[src/rtl/ahb_pkg.sv]
// ahb_pkg: AHB-Lite encodings, master FSM states, slave register map and lane helpers.
package ahb_pkg;
  localparam logic [1:0] HTRANS_IDLE   = 2'b00;
  localparam logic [1:0] HTRANS_NONSEQ = 2'b10;
  localparam logic [2:0] HSIZE_BYTE    = 3'd0;
  localparam logic [2:0] HSIZE_HALF    = 3'd1;
  localparam logic [2:0] HSIZE_WORD    = 3'd2;
  localparam logic [3:0] REG_BUF       = 4'h0;
  localparam logic [3:0] REG_STATUS    = 4'h4;
  localparam logic [3:0] REG_ERROR     = 4'h6;
  localparam logic [3:0] REG_OCC       = 4'h8;
  localparam logic [3:0] REG_TXCTL     = 4'hC;
  localparam logic [3:0] REG_FLUSH     = 4'hD;
  typedef enum logic [1:0] {IDLE, RUN, ERR} state_e;
  function automatic logic [31:0] size_mask(input logic [1:0] size);
    return size == 2'd0 ? 32'h0000_00FF : size == 2'd1 ? 32'h0000_FFFF : 32'hFFFF_FFFF;
  endfunction
  function automatic logic misaligned(input logic [1:0] size, input logic [1:0] off);
    return size == 2'd3 || (size == 2'd1 && off[0]) || (size == 2'd2 && off != 2'd0);
  endfunction
endpackage

[src/rtl/ahb_lite_master_if.sv]
// ahb_lite_master_if: AHB-Lite bus signals between the master and the slave register map.
interface ahb_lite_master_if #(parameter int ADDR_WIDTH = 4) ();
  logic [ADDR_WIDTH-1:0] haddr;
  logic [2:0] hsize;
  logic [1:0] htrans;
  logic hwrite;
  logic [31:0] hwdata;
  logic [31:0] hrdata;
  logic hready;
  logic hresp;
  modport master (output haddr, hsize, htrans, hwrite, hwdata, input hrdata, hready, hresp);
  modport slave (input haddr, hsize, htrans, hwrite, hwdata, output hrdata, hready, hresp);
endinterface

[src/rtl/ahb_byte_lane.sv]
// ahb_byte_lane: places write data on byte lanes and extracts/masks read data.
module ahb_byte_lane import ahb_pkg::*; (
  input  logic [1:0]  wr_size,
  input  logic [1:0]  wr_off,
  input  logic [31:0] wr_data,
  output logic [31:0] wr_lanes,
  input  logic [1:0]  rd_size,
  input  logic [1:0]  rd_off,
  input  logic [31:0] rd_bus,
  output logic [31:0] rd_data
);
  assign wr_lanes = (wr_data & size_mask(wr_size)) << {wr_off, 3'b000};
  assign rd_data = (rd_bus >> {rd_off, 3'b000}) & size_mask(rd_size);
endmodule

[src/rtl/ahb_lite_master.sv]
// ahb_lite_master: two-slot pipelined AHB-Lite initiator with in-order responses.
module ahb_lite_master import ahb_pkg::*; #(
  parameter int ADDR_WIDTH = 4,
  parameter int DATA_WIDTH = 32
) (
  input  logic                  clk,
  input  logic                  rst,
  input  logic                  cmd_valid,
  output logic                  cmd_ready,
  input  logic                  cmd_write,
  input  logic [ADDR_WIDTH-1:0] cmd_addr,
  input  logic [1:0]            cmd_size,
  input  logic [DATA_WIDTH-1:0] cmd_wdata,
  output logic                  rsp_valid,
  output logic [DATA_WIDTH-1:0] rsp_rdata,
  output logic                  rsp_err,
  ahb_lite_master_if.master     bus
);
  state_e state_q, state_d;
  logic a_valid_q, a_valid_d, a_write_q, a_write_d;
  logic [1:0] a_size_q, a_size_d;
  logic [ADDR_WIDTH-1:0] a_addr_q, a_addr_d;
  logic [31:0] a_wdata_q, a_wdata_d;
  logic d_valid_q, d_valid_d, d_write_q, d_write_d;
  logic [1:0] d_size_q, d_size_d, d_off_q, d_off_d;
  logic [1:0] htrans_q, htrans_d;
  logic [31:0] hwdata_q, hwdata_d;
  logic cancel_q, cancel_d;
  logic rsp_valid_q, rsp_valid_d, rsp_err_q, rsp_err_d;
  logic [31:0] rsp_rdata_q, rsp_rdata_d;
  logic mis, acc, err_start;
  logic [31:0] wr_lanes, rd_data;
  ahb_byte_lane u_lane (
    .wr_size(cmd_size), .wr_off(cmd_addr[1:0]), .wr_data(cmd_wdata), .wr_lanes(wr_lanes),
    .rd_size(d_size_q), .rd_off(d_off_q), .rd_bus(bus.hrdata), .rd_data(rd_data)
  );
  assign mis = misaligned(cmd_size, cmd_addr[1:0]);
  // Illegal commands only enter an empty pipeline so their error response stays in order.
  assign cmd_ready = !rst && state_q != ERR && (!a_valid_q || bus.hready) && !cancel_q &&
                     (!mis || (!a_valid_q && !d_valid_q));
  assign acc = cmd_valid && cmd_ready;
  assign err_start = state_q != ERR && d_valid_q && bus.hresp && !bus.hready;
  always_comb begin
    a_valid_d = a_valid_q;
    a_write_d = a_write_q;
    a_size_d = a_size_q;
    a_addr_d = a_addr_q;
    a_wdata_d = a_wdata_q;
    d_valid_d = d_valid_q;
    d_write_d = d_write_q;
    d_size_d = d_size_q;
    d_off_d = d_off_q;
    hwdata_d = hwdata_q;
    cancel_d = cancel_q;
    rsp_valid_d = 1'b0;
    rsp_err_d = 1'b0;
    rsp_rdata_d = '0;
    if (bus.hready) begin
      d_valid_d = a_valid_q;
      d_write_d = a_write_q;
      d_size_d = a_size_q;
      d_off_d = a_addr_q[1:0];
      a_valid_d = 1'b0;
      hwdata_d = (a_valid_q && a_write_q) ? a_wdata_q : hwdata_q;
      if (d_valid_q) begin
        rsp_valid_d = 1'b1;
        rsp_err_d = bus.hresp || state_q == ERR;
        rsp_rdata_d = (d_write_q || rsp_err_d) ? '0 : rd_data;
      end
    end
    if (cancel_q && state_q != ERR) begin
      rsp_valid_d = 1'b1;
      rsp_err_d = 1'b1;
      cancel_d = 1'b0;
    end
    if (acc && mis) begin
      rsp_valid_d = 1'b1;
      rsp_err_d = 1'b1;
    end
    if (acc && !mis) begin
      a_valid_d = 1'b1;
      a_write_d = cmd_write;
      a_size_d = cmd_size;
      a_addr_d = cmd_addr;
      a_wdata_d = wr_lanes;
    end
    // First error cycle: whatever sits in the address phase is pulled off the bus.
    if (err_start) begin
      cancel_d = a_valid_d;
      a_valid_d = 1'b0;
    end
    htrans_d = a_valid_d ? HTRANS_NONSEQ : HTRANS_IDLE;
    state_d = (a_valid_d || d_valid_d || cancel_d) ? RUN : IDLE;
    state_d = (err_start || (state_q == ERR && !bus.hready)) ? ERR : state_d;
  end
  always_ff @(posedge clk) begin
    if (rst) begin
      state_q <= IDLE;
      a_valid_q <= 1'b0;
      a_write_q <= 1'b0;
      a_size_q <= '0;
      a_addr_q <= '0;
      a_wdata_q <= '0;
      d_valid_q <= 1'b0;
      d_write_q <= 1'b0;
      d_size_q <= '0;
      d_off_q <= '0;
      htrans_q <= HTRANS_IDLE;
      hwdata_q <= '0;
      cancel_q <= 1'b0;
      rsp_valid_q <= 1'b0;
      rsp_err_q <= 1'b0;
      rsp_rdata_q <= '0;
    end else begin
      state_q <= state_d;
      a_valid_q <= a_valid_d;
      a_write_q <= a_write_d;
      a_size_q <= a_size_d;
      a_addr_q <= a_addr_d;
      a_wdata_q <= a_wdata_d;
      d_valid_q <= d_valid_d;
      d_write_q <= d_write_d;
      d_size_q <= d_size_d;
      d_off_q <= d_off_d;
      htrans_q <= htrans_d;
      hwdata_q <= hwdata_d;
      cancel_q <= cancel_d;
      rsp_valid_q <= rsp_valid_d;
      rsp_err_q <= rsp_err_d;
      rsp_rdata_q <= rsp_rdata_d;
    end
  end
  assign bus.haddr = a_addr_q;
  assign bus.hsize = {1'b0, a_size_q};
  assign bus.htrans = htrans_q;
  assign bus.hwrite = a_write_q;
  assign bus.hwdata = hwdata_q;
  assign rsp_valid = rsp_valid_q;
  assign rsp_err = rsp_err_q;
  assign rsp_rdata = rsp_rdata_q;
endmodule

[src/flat_wrapper.sv]
// flat-port wrapper written by rule: the top's interface ports become plain ports
module ahb_lite_master_flat import ahb_pkg::*;
#(
  parameter int ADDR_WIDTH = 4,
  parameter int DATA_WIDTH = 32
)
  (clk, rst, cmd_valid, cmd_ready, cmd_write, cmd_addr, cmd_size, cmd_wdata, rsp_valid, rsp_rdata, rsp_err, bus_haddr, bus_hsize, bus_htrans, bus_hwrite, bus_hwdata, bus_hrdata, bus_hready, bus_hresp);
  ahb_lite_master_if #(.ADDR_WIDTH(ADDR_WIDTH)) bus_i ();
  input  logic clk;
  input  logic rst;
  input  logic cmd_valid;
  output logic cmd_ready;
  input  logic cmd_write;
  input  logic [ADDR_WIDTH-1:0] cmd_addr;
  input  logic [1:0] cmd_size;
  input  logic [DATA_WIDTH-1:0] cmd_wdata;
  output logic rsp_valid;
  output logic [DATA_WIDTH-1:0] rsp_rdata;
  output logic rsp_err;
  output wire logic [$bits(bus_i.haddr)-1:0] bus_haddr;
  output wire logic [$bits(bus_i.hsize)-1:0] bus_hsize;
  output wire logic [$bits(bus_i.htrans)-1:0] bus_htrans;
  output wire logic [$bits(bus_i.hwrite)-1:0] bus_hwrite;
  output wire logic [$bits(bus_i.hwdata)-1:0] bus_hwdata;
  input wire logic [$bits(bus_i.hrdata)-1:0] bus_hrdata;
  input wire logic [$bits(bus_i.hready)-1:0] bus_hready;
  input wire logic [$bits(bus_i.hresp)-1:0] bus_hresp;
  assign bus_haddr = bus_i.haddr;
  assign bus_hsize = bus_i.hsize;
  assign bus_htrans = bus_i.htrans;
  assign bus_hwrite = bus_i.hwrite;
  assign bus_hwdata = bus_i.hwdata;
  assign bus_i.hrdata = bus_hrdata;
  assign bus_i.hready = bus_hready;
  assign bus_i.hresp = bus_hresp;
  ahb_lite_master #(.ADDR_WIDTH(ADDR_WIDTH), .DATA_WIDTH(DATA_WIDTH)) u_core (.clk(clk), .rst(rst), .cmd_valid(cmd_valid), .cmd_ready(cmd_ready), .cmd_write(cmd_write), .cmd_addr(cmd_addr), .cmd_size(cmd_size), .cmd_wdata(cmd_wdata), .rsp_valid(rsp_valid), .rsp_rdata(rsp_rdata), .rsp_err(rsp_err), .bus(bus_i));
endmodule
[config.mk]
export PLATFORM = asap7
export DESIGN_NAME = ahb_lite_master_flat
export DESIGN_NICKNAME = d
export VERILOG_FILES = /design/src/rtl/ahb_pkg.sv /design/src/rtl/ahb_lite_master_if.sv /design/src/rtl/ahb_byte_lane.sv /design/src/rtl/ahb_lite_master.sv /design/src/flat_wrapper.sv
export SDC_FILE = /design/constraint.sdc
export NUM_CORES = 1
export LEC_CHECK = 0
export BUFFER_PORTS_ARGS = -buffer_cell BUFx3_ASAP7_75t_R
export CAP_MARGIN = 20
export CORE_UTILIZATION = 35
export CORNER = BC
export DETAILED_ROUTE_END_ITERATION = 10
export PLACE_DENSITY_LB_ADDON = 0.1
export RECOVER_POWER = 25
export SETUP_SLACK_MARGIN = 50.0
export SKIP_LAST_GASP = 1
export SLEW_MARGIN = 20
export SYNTH_ARGS = -nofsm -noshare
export SYNTH_HDL_FRONTEND = slang
export SYNTH_SLANG_ARGS = --single-unit
[constraint.sdc]
# times in ps, capacitances in fF
create_clock -name clk -period 235 [get_ports clk]
set_input_delay 23.5 -clock clk [delete_from_list [all_inputs] [get_ports clk]]
set_output_delay 23.5 -clock clk [all_outputs]
set_load 1 [all_outputs]
Yosys cells after proc, flatten, opt, wreduce, memory -nomap -nowiden. Cells that the tools add are included.

Flip-flop bits (word level): 117. Input port bits: 76. Output and inout bits: 77. Word-level logic and storage cells: 87.

Equality and inequality tests: 6. Shift-type cells: 2. Muxes and demuxes: 21. Bitwise operators: 4. Reduce and logical (&&, ||, !) cells: 37.

Operators by type and width (count): $mux 32 (4); $and 32x32->32 (2); $shl 32x5->32 (1); $shr 32x5->32 (1); $logic_and 1x1->1 (16); $mux 1 (15); $logic_or 1x1->1 (9); $eq 2x2->1 const B (3); $logic_not 1->1 (6); $eq 2x1->1 const B (2); $logic_not 2->1 (2); $mux 2 (2); $reduce_or 4->1 (1); $ne 2x2->1 const B (1); $not 1->1 (2); $reduce_and 2->1 (1); $reduce_bool 2->1 (1); $reduce_or 2->1 (1).

Depth between registers and ports, before layout. Gate-level depths: netlist of the first run.

Depth in word-level cells: 15. Depth in mapped cells: 7. Gate-level depth less buffers: 4.

Modules after synthesis. Synthesis of the first run repeated with hierarchy kept, for this count alone.

Cells, all modules: 697. Area total of the unflattened synthesis: 85.206 um2.

By module, submodules not included: ahb_lite_master (times used 1, cells each 498, area each 65.668 um2, seq. area each 33.534 um2); ahb_byte_lane (times used 1, cells each 199, area each 19.537 um2, seq. area each 0.000 um2).

Worst setup path after synthesis of the first run. Ideal clock, no wire load.

Kind: flip-flop to flip-flop. From: register u_core.state_q[0]. To: register u_core.a_wdata_q[15]. Setup time: 15.1 ps. Arrival time: 160.6 ps. Required time: 219.9 ps. Setup slack: 59.3 ps. Cell stages (with the launch flop): 7. Path buffers: 2. Clock period less this slack: 175.7 ps. Cells stage by stage: DFFHQNx1 -> INVx1 -> OA211x2 -> BUFx6f -> BUFx3 -> AND5x1 -> OA21x2.

Cells in the longest elaborated chain, start to end: 7.

RTL lines: from (decl) (line ahb_lite_master.sv:19) `state_e state_q, state_d;`; from (signal assigned) (line ahb_lite_master.sv:115) `state_q <= state_d;`; $ne 2x2->1 (line ahb_lite_master.sv:39) `assign cmd_ready = !rst && state_q != ERR && (!a_valid_q || bus.hready) && !cancel_q &&`; $logic_and 1x1->1 (4 in a row) (line ahb_lite_master.sv:39); $logic_and 1x1->1 (line ahb_lite_master.sv:41) `assign acc = cmd_valid && cmd_ready;`; $logic_and 1x1->1 (line ahb_lite_master.sv:80) `if (acc && !mis) begin`; to (signal assigned) (line ahb_lite_master.sv:120) `a_wdata_q <= a_wdata_d;`; to (decl) (line ahb_lite_master.sv:23) `logic [31:0] a_wdata_q, a_wdata_d;`.

Every way passes these cells. A chain may end at the register's enable or synchronous reset.

==> results of run 1 <==
-- metrics by stage --
stage	hold slack [ps]	instances	utilization
finish	3.023	989	0.4607
global route	0.2242	989	0.4607
CTS	0.03886	986	0.4622
detailed placement	36.70	882	0.4114
global placement	36.71	882	0.4114
floorplan	23.51	661	-
-- critical path, cell delays in order (launching register included) --
cell	delay, ps
DFFHQNx2	55
AO21x1	20
OA211x2	29
BUFx3	14
-- sequential cells by signal (all words and copies together), names as in the netlist --
signal / cells
u_core.a_wdata_q: 32
u_core.rsp_err: 1
u_core.rsp_rdata: 32
u_core.bus.hwdata: 32
u_core.d_valid_q: 1
u_core.d_size_q: 2
u_core.rsp_valid: 1
u_core.cancel_q: 1
u_core.d_off_q: 2
u_core.bus.hwrite: 1
u_core.d_write_q: 1
u_core.a_size_q: 2
u_core.bus.htrans: 1
u_core.state_q: 2
u_core.bus.haddr: 4
-- power groups by stage --
stage	Sequential, mW	Combinational, mW	Clock [mW]
after CTS	0.775	0.287	1.09
after detailed placement	0.796	0.258	0
after global placement	0.797	0.257	0
final	0.774	0.286	1.08
after floorplan	0.794	0.194	0
after global routing	0.775	0.298	1.11
-- layout make-up --
type,count,share of cell area
clock buffer,28,0.05679
clock inverter,2,0.001318
inverter,110,0.04414
multi-input combinational,378,0.3871
sequential,115,0.3033
tap,114,0.03004
tie,2,0.0007906
timing repair buffer,240,0.1764
-- synth_stat cells, drive strengths merged (9+ instances only) --
| master | instances |
|---|---|
| OA21 | 28 |
| AO21 | 43 |
| AND3 | 19 |
| BUF | 58 |
| NAND2 | 40 |
| AND2 | 68 |
| INV | 110 |
| AND5 | 18 |
| DFFHQN | 115 |
| AO22 | 17 |
| OAI21 | 9 |
| OA31 | 24 |
| OA211 | 65 |
-- what timing repair did --
item	in CTS	in global routing
cloned	2	0
hold buffers	67	2
pin swaps	3	1
endpoints found under the hold margin	60	2
endpoints found under the setup margin	29	24
resized for setup	3	0
setup buffers	5	1
-- final timing paths --
kind                             start                   end  slack [ps]  cells after the start
setup / recovery  u_core.bus.htrans[1]             cmd_ready          32                      3
hold / removal          bus_hrdata[17]   u_core.rsp_rdata[9]           3                      4
setup reg to reg     u_core.state_q[1]  u_core.a_wdata_q[14]          48                      5
hold reg to reg   u_core.a_wdata_q[21]  u_core.a_wdata_q[21]          51                      2
-- metal layers --
metal  global-route usage  part of all wire  vias up
M7                      0                 0        -
M6                      0                 0        0
M5                0.02807             0.042        0
M4                0.02802             0.085       92
M3                 0.1601              0.46      373
M2                 0.2043              0.42     3530
M1                      -                 -     2668
-- kinds of logic (layout without fill, tap and decap cells) --
family | after synthesis | count (layout) | share of synthesized area
other | 1 | 2 | 0.0005091
and+or+nand+nor | 166 | 166 | 0.1785
AOI/OAI and AO/OA | 210 | 212 | 0.3158
buffers and inverters | 168 | 380 | 0.1149
DFF | 115 | 115 | 0.3903
==> metrics, run 1 <==
grt ovf=0; async set or reset register ratio after synthesis=0; Port Buffers=150; first-pass GRT wire length=3.328 mm; Seq pwr share=0.361; FP Rows=57; critical path start-end classification=register to primary output; DR iter-0 viols=174; io pins=153; Final ANT Viol Nets=0; Crit. End Element=primary output; cell taking the most area after synthesis=DFFHQNx1; WP data arrival=180 ps; Fin Clk Skew=2.900 ps; YS warnings=1; most frequent cells in the layout=BUFx3, BUFx2, DFFHQNx1; worst setup margin=31.87 ps; share of layout cells above drive strength 1=0.5543; period utilization=0.8644; core area=240.2 um^2; first-pass detailed-route iteration total=4; slew at the pin with the worst max-slew slack=107.3 ps; fmax=4923 MHz; final wirelength=2.194 mm; width of the die=17.67 um; switching portion of total power=0.2211; Wirelength per Cell=2.218 um; clk sinks=115; Multi-input gate area=42.84 um^2; via count=6663; syn avg cell area=0.1302 um^2; Root Driver=BUFx4; Comb pwr share=0.134; number of filler cells placed in the layout=1243; post-synthesis sequential area ratio=0.3903; Final Cell Area=110.6 um^2; vias in the first global route=6413; n_diodes=0; Die Height=17.67 um; DP Area=98.81 um^2; Sw Pwr=473.7 uW; most common cell after layout, fill and taps aside=BUFx3; M4 routed WL=187 um; Yosys top cell area share=0.3903; worst min-delay path category=input pin to register; Nets=940; outcome=finished clean; Clk pwr share=0.505; GP Congestion=0.5522; final setup fails=0; post-synthesis cell type count=35; Power Total=2.143 mW; M3 WL post-DR=1.001 mm; routed length on M2=912 um; relative max-transition margin=0.6648; Place WS=11.14 ps; Area Growth Syn to Fin=28.78%; top_reg_cell synth=DFFHQNx1; Via density=6.737; CP max FO=7; Syn Inst Count=660; clock tree buffer depth=2; RSZ-0062 raised after global routing=true; largest net degree at the start of global routing=41; Pint=1.669 mW; Setup crit start kind=register; Initial Util=0.3577; TritonCTS clock tree=done; Max Cap Violations=0; CTS H-Tree Depth=4; total CTS buffers=17; main area contributors after synthesis=DFFHQNx1, OA211x2, AND2x2, OA31x2, INVx1; setup_tns=0 ps; clk slew on worst S/H paths=10 ps; Residual DRC=0; worst skew pair latency=60 ps; max-slew violation count=0; Critical Path RT=212 ps; IR drop worst, VDD=5531 uV; Seq cells post-synth=115; Storage cell area=33.56 um^2; die area=312.1 um^2; Final HPWL DP=1.581 mm; Post-Syn Area=85.92 um^2; power per standard cell area=19370 nW/um^2; clock period minus worst slack=203.1 ps; Leak Pwr=74.74 nW; Overall Global Routing Usage=0.08565; Fin. Hold Viols=0
No activity file was read; power rests on OpenSTA's default activity.
==> run 2, diff against run 1 <==
--- a/config.mk
+++ b/config.mk
@@ -7,6 +7,7 @@
 export LEC_CHECK = 0
 export BUFFER_PORTS_ARGS = -buffer_cell BUFx3_ASAP7_75t_R
 export CAP_MARGIN = 20
+export CORE_ASPECT_RATIO = 0.8
 export CORE_UTILIZATION = 35
 export CORNER = BC
 export DETAILED_ROUTE_END_ITERATION = 10
==> run 2 against run 1 <==
- global-route usage is 0.18 points lower
- clock-buffer cell count down 7
- wire length is 0.41% lower
- non-clock buffer count up 13
- hold slack worse by 0.45 ps
==> metrics, run 2 (synthesized netlist as in run 1, its figures left out) <==
die area=312.5 um^2 (+0.14%); period utilization=0.8531 (-0.01133); Residual DRC=0 (unchanged); Die Height=16.01 um (-9.4%); FP Rows=51 (-11%); io pins=153 (unchanged); core area=240.2 um^2 (unchanged); Final HPWL DP=1.576 mm (-0.28%); via count=6690 (+0.41%); Final ANT Viol Nets=0 (unchanged); TritonCTS clock tree=done; Via density=6.737 (about the same); Max Cap Violations=0 (unchanged); worst skew pair latency=61 ps (about the same); most frequent cells in the layout=BUFx3, BUFx2, DFFHQNx1; most common cell after layout, fill and taps aside=BUFx3; share of layout cells above drive strength 1=0.5612 (+0.006882); worst min-delay path category=input pin to register; Nets=954 (+1.5%); CP max FO=2 (-5); Wirelength per Cell=2.200 um (-0.81%); Area Growth Syn to Fin=29.44%; Fin Clk Skew=3.143 ps (+0.2432 ps); GP Congestion=0.5689 (+3.0%); CP Cell Sequence=INVx2 -> OA211x2 -> OA211x2 -> BUFx3; Overall Global Routing Usage=0.08384 (-0.001810); count of buffer and inverter cells on the critical path=2 (+1); DR iter-0 viols=146 (-16%); first-pass detailed-route iteration total=4 (unchanged); r2r setup slk=41 ps (-6 ps); CP peak stage delay=43 ps (-12 ps); Root Driver=BUFx4; final setup fails=0 (unchanged); Hold Worst Slack=2.570 ps (-0.4529 ps); vias in the first global route=6370 (-0.67%); clk slew on worst S/H paths=11 ps (about the same); worst setup margin=34.53 ps (+2.663 ps); clock tree buffer depth=2 (unchanged); Leak Pwr=75.17 nW (+0.58%); Crit. End Element=primary output; most frequent CP cell=OA211x2; clock period minus worst slack=200.5 ps (-2.663 ps); slew at the pin with the worst max-slew slack=98.24 ps (-9.029 ps); Initial Util=0.3577 (unchanged); max-slew violation count=0 (unchanged); IR drop worst, VDD=5391 uV (-2.5%); fmax=4988 MHz (+1.3%); clk sinks=115 (unchanged); Fin. Hold Viols=0 (unchanged); final wirelength=2.185 mm (-0.41%); largest net degree at the start of global routing=44 (+7.3%); total CTS buffers=17 (unchanged); critical path start-end classification=register to primary output; n_diodes=0 (unchanged); grt ovf=0 (unchanged); relative max-transition margin=0.6930 (+0.02822); power per standard cell area=18090 nW/um^2 (-6.6%); largest delay contributor family on the critical path=compound AO/OA/AOI/OAI gates; Place WS=25.01 ps (+13.87 ps); WP data arrival=177 ps (-3 ps); outcome=finished clean; Setup crit start kind=register; RSZ-0062 raised after global routing=true; setup_tns=0 ps (unchanged); width of the die=19.52 um (+10%); Port Buffers=150 (unchanged); number of filler cells placed in the layout=1218 (-2.0%); CTS H-Tree Depth=4 (unchanged); Critical Path RT=212 ps (about the same); first-pass GRT wire length=3.337 mm (+0.27%); critical path's slowest cell=DFFHQNx2
[run 2: cell count changes in the layout (fill, tap and decap cells not counted), sizes merged]
cell and delta:
INV +7, BUF +6, CKINVDC +2, AND4 +1, AO211 -1, OA21 +1
[run 2: layout make-up]
cell class / instances / area (um^2) / area share
timing repair buffer: 253 / 20.79 / 0.1869
tie: 2 / 0.08748 / 0.0007866
clock buffer: 21 / 4.549 / 0.04090
tap: 102 / 2.974 / 0.02674
multi-input combinational: 379 / 42.91 / 0.3858
clock inverter: 11 / 1.458 / 0.01311
sequential: 115 / 33.56 / 0.3018
inverter: 110 / 4.884 / 0.04392
[run 2: layer usage]
layer	routed length, um	share of wire	GRT usage	up-vias
M2	970	0.44	0.2067	3506
M5	97	0.044	0.03102	0
M4	164	0.075	0.02732	106
M3	952	0.44	0.1473	378
M6	0	0	0	0
M1	-	-	-	2700
M7	0	0	0	-
[run 2: path summary, 6_finish.rpt]
path	from	endpoint	cells after the start
worst max-delay path	u_core.state_q[0]	cmd_ready	4
worst min-delay path	bus_hrdata[25]	u_core.rsp_rdata[17]	4
worst max register to register	u_core.state_q[1]	u_core.a_wdata_q[13]	5
worst min register to register	u_core.a_wdata_q[16]	u_core.a_wdata_q[16]	2
[run 2: worst min-delay path, delay by kind of cell]
family	cells	cell delay, ps
buffers and inverters	2	23
AO/OA/AOI/OAI	1	15
AND/OR/NAND/NOR	1	14
[run 2: what timing repair did]
item / in CTS / in global routing
setup buffers: 5 / 2
hold buffers: 78 / 0
endpoints found under the setup margin: 28 / 54
gates cloned: 2 / 1
endpoints found under the hold margin: 61 / 0
pin swaps: 1 / 1
resized for setup: 3 / 1
[run 2: metrics by stage]
step / instances / power, mW / utilization / area [um^2]
2_1_floorplan: 661 / 0.9875 / - / 85.96
3_3_place_gp: 873 / 1.055 / 0.4123 / 99.01
3_5_place_dp: 873 / 1.056 / 0.4123 / 99.01
4_1_cts: 990 / 2.023 / 0.4639 / 111.4
5_1_grt: 993 / 2.060 / 0.4631 / 111.2
6_report: 993 / 2.012 / 0.4631 / 111.2
[run 2: power by group]
group	internal, mW	switching, mW
clock	0.581	0.366
combinational	0.153	0.139
sequential	0.762	0.0108
